<file path="config.mk">
export PLATFORM = asap7
export DESIGN_NAME = weight_load_ctrl_flat
export DESIGN_NICKNAME = d
export VERILOG_FILES = /design/src/rtl/weight_load_ctrl_pkg.sv /design/src/rtl/weight_load_ctrl_if.sv /design/src/rtl/weight_load_ctrl.sv /design/src/flat_wrapper.sv
export SDC_FILE = /design/constraint.sdc
export NUM_CORES = 1
export LEC_CHECK = 0
export ABC_CLOCK_PERIOD_IN_PS = 397
export BUFFER_PORTS_ARGS = -buffer_cell BUFx2_ASAP7_75t_R
export CORE_MARGIN = 1
export CORE_UTILIZATION = 45
export CORNER = TC
export DETAILED_ROUTE_END_ITERATION = 10
export GPL_TIMING_DRIVEN = 1
export PLACE_DENSITY = 0.75
export SETUP_SLACK_MARGIN = 20.0
export SLEW_MARGIN = 20
export SYNTH_ARGS = -nofsm -noshare
export SYNTH_HDL_FRONTEND = slang
export SYNTH_SLANG_ARGS = --single-unit
</file>
<file path="constraint.sdc">
# times in ps, capacitances in fF
create_clock -name clk -period 397 [get_ports clk]
set_input_delay 39.7 -clock clk [delete_from_list [all_inputs] [get_ports clk]]
set_output_delay 39.7 -clock clk [all_outputs]
set_load 5 [all_outputs]
</file>
<file path="src/rtl/weight_load_ctrl_pkg.sv">
// weight_load_ctrl_pkg: shared sizes and state encoding for the weight-bank loader.
//   NUM_WEIGHTS : weights per load (bank depth)
//   DATA_W      : weight / stream byte width
//   ADDR_W      : bank address width, 2**ADDR_W >= NUM_WEIGHTS
//   state_t     : loader FSM states
package weight_load_ctrl_pkg;
    localparam int NUM_WEIGHTS = 30;
    localparam int DATA_W      = 8;
    localparam int ADDR_W      = 5;
    typedef enum logic [1:0] {
        IDLE  = 2'd0,
        LOAD  = 2'd1,
        CHECK = 2'd2,
        DONE  = 2'd3
    } state_t;
endpackage

</file>
<file path="src/rtl/weight_load_ctrl_if.sv">
// weight_load_ctrl_if: byte stream in and bank write strobes out of the loader.
//   in_valid/in_data/in_ready : valid/ready byte stream (weights, then checksum)
//   wr_data/wr_addr/wr_en     : bank dataIn/address/write
//   slave  : loader side
//   master : stream source and bank side
interface weight_load_ctrl_if;
    import weight_load_ctrl_pkg::*;
    logic              in_valid;
    logic [DATA_W-1:0] in_data;
    logic              in_ready;
    logic [DATA_W-1:0] wr_data;
    logic [ADDR_W-1:0] wr_addr;
    logic              wr_en;
    modport master (output in_valid, in_data, input in_ready, wr_data, wr_addr, wr_en);
    modport slave  (input in_valid, in_data, output in_ready, wr_data, wr_addr, wr_en);
endinterface

</file>
<file path="src/rtl/weight_load_ctrl.sv">
// weight_load_ctrl: loads the weight bank from a byte stream and verifies a trailing checksum.
//   clk, rst_n : clock, asynchronous active-low reset
//   start      : begins a load when idle
//   abort      : cancels a load in progress
//   bus        : byte stream in, bank write strobes out (slave modport)
//   busy       : load or checksum phase in progress
//   done       : one-cycle pulse when a load completes
//   error      : sticky checksum mismatch, cleared by the next start
module weight_load_ctrl
    import weight_load_ctrl_pkg::*;
(
    input  logic                clk,
    input  logic                rst_n,
    input  logic                start,
    input  logic                abort,
    weight_load_ctrl_if.slave   bus,
    output logic                busy,
    output logic                done,
    output logic                error
);
    state_t            state, state_nxt;
    logic [ADDR_W-1:0] count;
    logic [DATA_W-1:0] sum;
    logic              rdy;
    logic              take;
    // a byte arriving together with abort is dropped
    assign take = bus.in_valid & rdy & ~abort;
    assign bus.in_ready = rdy;
    always_comb begin
        state_nxt = state;
        rdy       = 1'b0;
        busy      = 1'b0;
        done      = 1'b0;
        case (state)
            IDLE: state_nxt = start ? LOAD : IDLE;
            LOAD: begin
                rdy       = 1'b1;
                busy      = 1'b1;
                state_nxt = abort ? IDLE
                          : (take && count == ADDR_W'(NUM_WEIGHTS - 1)) ? CHECK : LOAD;
            end
            CHECK: begin
                rdy       = 1'b1;
                busy      = 1'b1;
                state_nxt = abort ? IDLE : take ? DONE : CHECK;
            end
            default: begin
                done      = 1'b1;
                state_nxt = IDLE;
            end
        endcase
    end
    always_ff @(posedge clk or negedge rst_n) begin
        if (!rst_n)
            state <= IDLE;
        else
            state <= state_nxt;
    end
    // write strobes are registered: one cycle of latency from accept
    always_ff @(posedge clk or negedge rst_n) begin
        if (!rst_n) begin
            count       <= '0;
            sum         <= '0;
            error       <= 1'b0;
            bus.wr_en   <= 1'b0;
            bus.wr_data <= '0;
            bus.wr_addr <= '0;
        end else begin
            bus.wr_en <= take && state == LOAD;
            if (state == IDLE && start) begin
                count <= '0;
                sum   <= '0;
                error <= 1'b0;
            end
            if (take && state == LOAD) begin
                bus.wr_data <= bus.in_data;
                bus.wr_addr <= count;
                count       <= count + 1'b1;
                sum         <= sum + bus.in_data;
            end
            if (take && state == CHECK && bus.in_data != sum)
                error <= 1'b1;
        end
    end
endmodule

</file>
<file path="src/flat_wrapper.sv">
// flat-port wrapper written by rule: the top's interface ports become plain ports
module weight_load_ctrl_flat import weight_load_ctrl_pkg::*;
  (clk, rst_n, start, abort, busy, done, error, bus_in_valid, bus_in_data, bus_in_ready, bus_wr_data, bus_wr_addr, bus_wr_en);
  weight_load_ctrl_if bus_i ();
  input  logic clk;
  input  logic rst_n;
  input  logic start;
  input  logic abort;
  output logic busy;
  output logic done;
  output logic error;
  input wire logic [$bits(bus_i.in_valid)-1:0] bus_in_valid;
  input wire logic [$bits(bus_i.in_data)-1:0] bus_in_data;
  output wire logic [$bits(bus_i.in_ready)-1:0] bus_in_ready;
  output wire logic [$bits(bus_i.wr_data)-1:0] bus_wr_data;
  output wire logic [$bits(bus_i.wr_addr)-1:0] bus_wr_addr;
  output wire logic [$bits(bus_i.wr_en)-1:0] bus_wr_en;
  assign bus_i.in_valid = bus_in_valid;
  assign bus_i.in_data = bus_in_data;
  assign bus_in_ready = bus_i.in_ready;
  assign bus_wr_data = bus_i.wr_data;
  assign bus_wr_addr = bus_i.wr_addr;
  assign bus_wr_en = bus_i.wr_en;
  weight_load_ctrl u_core (.clk(clk), .rst_n(rst_n), .start(start), .abort(abort), .bus(bus_i), .busy(busy), .done(done), .error(error));
endmodule
</file>
==> run metrics, run 1 <==
status finished, final reports clean; Final Setup Violations 0; First-pass DRT Iterations 4; Max-Slew Margin vs Limit 53.4%; ant diodes 0; first-pass GRT wire length 782 um; largest net degree at the start of global routing 31; GP Congestion 0.505; CP max-delay cell DFFASRHQNx1; CP peak stage delay 70 ps; Post-Layout Inst Area 32.1 um^2; Lkg Pwr 21.4 nW; Placement Setup Slack 74.8 ps; GR Util M3 13.3%; clock skew 5.13 ps; Buffers & Inverters on Critical Path 2; commonest non-fill, non-tap cells in the layout BUFx2 (35), DFFASRHQNx1 (30), TIEHIx1 (30); Synth Area per Inst 0.140 um^2; clock root buffer BUFx2; fillcell total 346; Post-Route WL 462 um; Synth cell types 32; DP HPWL 333 um; Die Footprint 95.0 um^2; setup ws final 73.0 ps; startpoint types register; CTS Sinks 30; post-place instance area 31.3 um^2; Period minus WS final 324 ps; CTS tree built; worst-case reg-to-reg path depth 10; number of cells produced by synthesis 193; boundary pin count 31; top cells by area, synth DFFASRHQNx1 (42%), AO21x1 (6.5%), OAI21x1 (6.0%); RSZ-0062 raised after global routing no; total chip power 325 uW; Worst-path clk slew 30 ps; CP Max Fanout 3; area share of the largest cell type after synthesis 42.1%; Port Buffer Count 30; grt total ovfl 0; Die Y 9.75 um; vias in the first global route 1,745; commonest non-fill, non-tap cell in the layout BUFx2; Die W 9.75 um; crit-path cells INVx1, AND2x2, FAx1, INVx1, MAJx2, AO221x1, NAND2x1, XNOR2x2, OAI21x1, AO21x1; NumNets Final 264; Num CTS Buffers 5; Final ANT Viol Nets 0; WS Path Type register to register; hold slack 0.349 ps; non-filler cells, final 307; Tcrit/Tclk final 81.6%; RR Startpoint u_core.sum[0]; Initial Utilization 46.6%; worst endpoint required time 435 ps; fmax 3090 MHz; post-CTS sizing 0; M2 Usage GRT 13.2%; arrival time worst endpoint 362 ps; crit-path leading delay family flip-flops; register bit count reported by yosys 30; synthesized area 27.0 um^2; drt drc 0; synthesis-to-finish area growth 19.0%; Wirelength per Cell 1.50 um; Max-Cap Viols 0; Seq/Total Area, Yosys 42.1%; postcts setup bufs 0; CP endpoint kind register; vias per inst 5.97; PD cells 10,100 nW/um^2; final core utilization 55.4%; clk buf depth 2; Via Count 1,832; fraction of layout cells with a size suffix above 1 35.5%; placed cell count 299; r2r setup slk 73 ps; CTS Hold Bufs 0; Top Usage Layer GRT M3; worst-margin pin slew 149 ps; Peak VDD IR 2.06 mV; Yosys warning total 1; M4 Track Usage GR 2.02%; core footprint 58.0 um^2; Fin Setup TNS 0 ps; HP Class input pin to asynchronous set/reset pin; Most Frequent Cell on Critical Path INVx1; Rows 28; final hold vios 0; Synth area leader DFFASRHQNx1; all-layer global routing usage 6.40%; CTS H-tree depth 2; reg2reg end u_core.sum[6]; DRT iter0 DRCs 27; Max Slew Vio Count 0; Worst-Skew Late Latency 52 ps
-- power breakdown --
part           switching, mW  internal [mW]  leakage, nW
combinational         0.0778         0.0652         15.5
clock                 0.0326         0.0348         1.03
sequential            0.0167         0.0981         4.84
-- cell usage after synthesis --
library cell	count
AND2x2	12
AND3x1	6
AND4x1	1
AO211x2	1
AO21x1	20
AO221x1	3
AO222x2	1
AO22x1	1
BUFx2	8
BUFx4f	1
BUFx6f	2
DFFASRHQNx1	30
FAx1	1
INVx1	29
INVx2	2
INVx3	1
MAJx2	4
NAND2x1	12
NAND3x1	1
NOR2x1	3
NOR3x1	1
OA211x2	2
OA21x2	9
OAI21x1	14
OAI22x1	1
OR2x2	3
OR3x1	4
OR4x1	4
TIEHIx1	1
XNOR2x1	1
XNOR2x2	10
XOR2x2	4
-- area by class of cell --
class                   instances  area, um^2  area share [%]
clock buffers                   7       0.773            2.41
tie cells                      30        1.31            4.09
well taps                      56        1.63            5.08
repair buffers                 32        2.36            7.35
inverters                      32        1.46            4.54
clock inverters                 1      0.0729           0.227
multi-input cells             119        13.1            40.9
flip-flops and latches         30        11.4            35.4
-- kinds of logic after synthesis --
family	share of synthesized area, %
other	0.162
AND/OR/NAND/NOR	16.0
XOR/XNOR	8.96
AO/OA/AOI/OAI	21.0
buffers and inverters	9.07
flip-flops	42.1
adder cells (fa/ha/maj)	2.70
-- registers in the layout, summed over array words and instances (netlist names) --
name / count
u_core.bus.wr_data: 8
u_core.sum: 8
u_core.bus.wr_addr: 5
u_core.count: 5
u_core.state: 2
u_core.bus.wr_en: 1
u_core.error: 1
-- metal layers --
metal	routed length, um	part of all wire (%)
M7	0	0
M6	0	0
M5	19	4.1
M4	28	6.1
M3	233	50
M2	180	39
-- how the worst max path moves through the flow --
stage / start / end / cells past startpoint
after floorplan: u_core.sum[0] / u_core.sum[6] / 10
final: u_core.sum[0] / u_core.sum[6] / 10
after global placement: u_core.sum[0] / u_core.sum[6] / 10
after global routing: u_core.sum[0] / u_core.sum[6] / 10
after CTS: u_core.sum[0] / u_core.sum[6] / 10
after detailed placement: u_core.sum[0] / u_core.sum[6] / 10
(Power assumes the default switching activity.)
==> inputs of run 2 (changes only) <==
ABC_AREA = 1   (was unset)
ABC_CLOCK_PERIOD_IN_PS = 270   (was 397)
PLACE_DENSITY = 0.77   (was 0.75)
clock period = 270 ps   (was 397 ps; I/O delays follow)
==> run metrics, run 2 <==
Synth area leader DFFASRHQNx1 (unchanged); Clock Power Share 19.1% (was 20.7%); commonest non-fill, non-tap cell in the layout INVx1 (was BUFx2); CP peak stage delay 73 ps (was 70 ps); Final Setup Violations 0 (unchanged); CP Max Fanout 4 (was 3); CP endpoint kind primary output (was register); Seq/Total Area, Yosys 41.8% (was 42.1%); synthesized area 27.2 um^2 (was 27.0 um^2); crit-path leading delay family flip-flops (unchanged); most common cell in the netlist INVx1 (was DFFASRHQNx1); Register Area 11.4 um^2 (unchanged); CTS Sinks 30 (unchanged); Synth cell types 30 (was 32); first-pass GRT wire length 821 um (was 782 um); register bit count reported by yosys 30 (unchanged); startpoint types register (unchanged); Wirelength per Cell 1.50 um (about the same); final core utilization 56.8% (was 55.4%); Max-Cap Viols 0 (unchanged); Commonest cells post-synth INVx1 (43), DFFASRHQNx1 (30), OAI21x1 (19), AO21x1 (16) (was DFFASRHQNx1 (30), INVx1 (29), AO21x1 (20), OAI21x1 (14)); fraction of layout cells with a size suffix above 1 27.1% (was 35.5%); status finished, final reports clean (unchanged); ant diodes 0 (unchanged); Die Y 9.78 um (was 9.75 um); Synth Area per Inst 0.133 um^2 (was 0.140 um^2); worst endpoint required time 243 ps (was 435 ps); Worst Hold Depth 3; Top Usage Layer GRT M3 (unchanged); fillcell total 351 (was 346); M4 Track Usage GR 2.72% (was 2.02%); all-layer global routing usage 6.69% (was 6.40%); worst-case reg-to-reg path depth 7 (was 10); Via Count 1,885 (was 1,832); Fin Setup TNS 0 ps (unchanged); DRT iter0 DRCs 8 (was 27); First-pass DRT Iterations 2 (was 4); top flop regs u_core.bus.wr_data: 8 flops, u_core.sum: 8 flops (unchanged); vias per inst 5.73 (was 5.97); fmax 4090 MHz; Final ANT Viol Nets 0 (unchanged); Period minus WS final 245 ps; Worst-Skew Late Latency 51 ps (was 52 ps); switching share of total power 42.5% (was 39.1%); WP depth 3 (was 10); Primary FF master, synth DFFASRHQNx1 (unchanged); footprint of the multi-input gates 13.0 um^2 (was 13.1 um^2); boundary pin count 31 (unchanged); DP HPWL 390 um (was 333 um); WS Path Type register to primary output (was register to register); Port Buffer Count 30 (unchanged); Worst-path clk slew 31 ps (was 30 ps); core footprint 58.4 um^2 (was 58.0 um^2); arrival time worst endpoint 218 ps (was 362 ps); Tcrit/Tclk final 90.7%; Max-Slew Margin vs Limit 57.2% (was 53.4%); PD cells 12,400 nW/um^2 (was 10,100 nW/um^2); sequential share of power 34.8% (was 35.3%); switching power 174 uW (was 127 uW); Peak VDD IR 2.57 mV (was 2.06 mV); drt drc 0 (unchanged); CP max-delay cell DFFASRHQNx1 (unchanged); commonest non-fill, non-tap cells in the layout INVx1 (43), BUFx2 (34), DFFASRHQNx1 (30), TIEHIx1 (30), OAI21x1 (19) (was BUFx2 (35), DFFASRHQNx1 (30), TIEHIx1 (30)); Internal 235 uW (was 198 uW); synthesis-to-finish area growth 21.7% (was 19.0%); area share of the largest cell type after synthesis 41.8% (was 42.1%); crit-path cells BUFx3, XOR2x2, BUFx6f (was INVx1, AND2x2, FAx1, INVx1, MAJx2, AO221x1, NAND2x1, XNOR2x2, OAI21x1, AO21x1); largest net degree at the start of global routing 31 (unchanged); Die Footprint 95.6 um^2 (was 95.0 um^2); Buffers & Inverters on Critical Path 2 (unchanged); Lkg Pwr 22.6 nW (was 21.4 nW); worst-margin pin slew 137 ps (was 149 ps); M2 Usage GRT 13.4% (was 13.2%); Yosys warning total 1 (unchanged); clock skew 4.91 ps (was 5.13 ps); top cells by area, synth DFFASRHQNx1 (42%), OAI21x1 (8.1%), INVx1 (6.9%) (was DFFASRHQNx1 (42%), AO21x1 (6.5%), OAI21x1 (6.0%)); clock root buffer BUFx2 (unchanged); Num CTS Buffers 5 (unchanged); GR Util M3 14.2% (was 13.3%); vias in the first global route 1,868 (was 1,745); grt total ovfl 0 (unchanged); Post-synth ARST share 100% (unchanged); Initial Utilization 46.6% (about the same); Die W 9.78 um (was 9.75 um); number of cells produced by synthesis 204 (was 193); RSZ-0062 raised after global routing yes (was no); final hold vios 0 (unchanged); Rows 28 (unchanged); NumNets Final 287 (was 264); Post-Route WL 494 um (was 462 um); Max Slew Vio Count 0 (unchanged); HP Class input pin to register (was input pin to asynchronous set/reset pin); GP Congestion 0.526 (was 0.505); CTS H-tree depth 2 (unchanged); CTS tree built (unchanged); combinational power share 46.1% (was 44.0%); clk buf depth 2 (unchanged)
[run 2: changes by cell type in the layout (fill, tap and decap cells not counted), sizes merged, moves of 4 or more]
cell and change:
AND2 -5, AND3 +11, AO21 -4, AOI21 +5
BUF +6, INV +14, MAJ -4, NOR2 +14
OA21 -8, OAI21 +5, OAI22 +4, XNOR2 -5
[run 2: cell families (layout without fill, tap and decap cells)]
logic type                 after synthesis  count (layout)  synth area share (%)
AOI/OAI and AO/OA                       48              48                  19.5
DFF                                     30              30                  41.8
adders and majority gates                1               1                 0.750
buffers and inverters                   52              92                  10.3
and+or+nand+nor                         61              61                  21.0
xor gates and xnor gates                11              11                  6.48
other                                    1              30                 0.161
[run 2: stage by stage]
step	hold WS, ps	total power, mW	cells	worst slack (ps)	cell area [um^2]
after floorplan	5.84	0.295	233	24.6	28.5
after global placement	54.7	0.331	320	35.9	32.2
after detailed placement	54.8	0.332	320	32.0	32.2
after CTS	8.53	0.410	329	20.4	33.0
after global routing	5.79	0.425	329	18.7	33.1
final	8.92	0.410	329	25.2	33.1
[run 2: worst paths after layout]
path                                  from                    end  slack (ps)
max                        u_core.state[1]           bus_in_ready          25
min                         bus_in_data[0]  u_core.bus.wr_data[0]           9
max reg2reg                u_core.state[0]  u_core.bus.wr_addr[4]          30
min reg2reg                   u_core.error           u_core.error          55
max in group asynchronous            rst_n          u_core.sum[3]         227
min in group asynchronous            rst_n           u_core.error           9
[run 2: area by class of cell]
cell class                 count  share of cell area (%)
clock buffer                   6                    1.63
clock inverter                 1                   0.220
inverter                      46                    6.38
multi-input combinational    121                    39.2
sequential                    30                    34.3
tap                           56                    4.93
tie                           30                    3.96
timing repair buffer          39                    9.37
[run 2: power groups by stage]
stage	sequential, mW	combinational, mW	clock (mW)
2_1_floorplan	0.145	0.150	0
3_3_place_gp	0.145	0.186	0
3_5_place_dp	0.146	0.186	0
4_1_cts	0.142	0.188	0.0794
5_1_grt	0.144	0.198	0.0833
6_report	0.142	0.189	0.0784
[run 2: timing repair]
item | in CTS | in global routing
hold buffers | 1 | 0
endpoints found under the hold margin | 30 | 0
pin swaps | 0 | 1
setup buffers | 1 | 0
endpoints found under the setup margin | 2 | 2
gates resized for setup | 0 | 6
[run 2: metal layers]
| metal | up-vias | wire length [um] |
|---|---|---|
| M6 | 0 | 0 |
| M3 | 92 | 259 |
| M4 | 22 | 44 |
| M5 | 0 | 15 |
| M2 | 1026 | 175 |
| M1 | 745 | - |
| M7 | - | 0 |
[run 2: worst register-to-register path: stages (launching register included)]
cell and delay [ps]:
DFFASRHQNx1 71, INVx3 12, NAND2x2 15, NOR2x2 14
AND2x4 28, INVx2 21, BUFx3 36, AO21x1 27
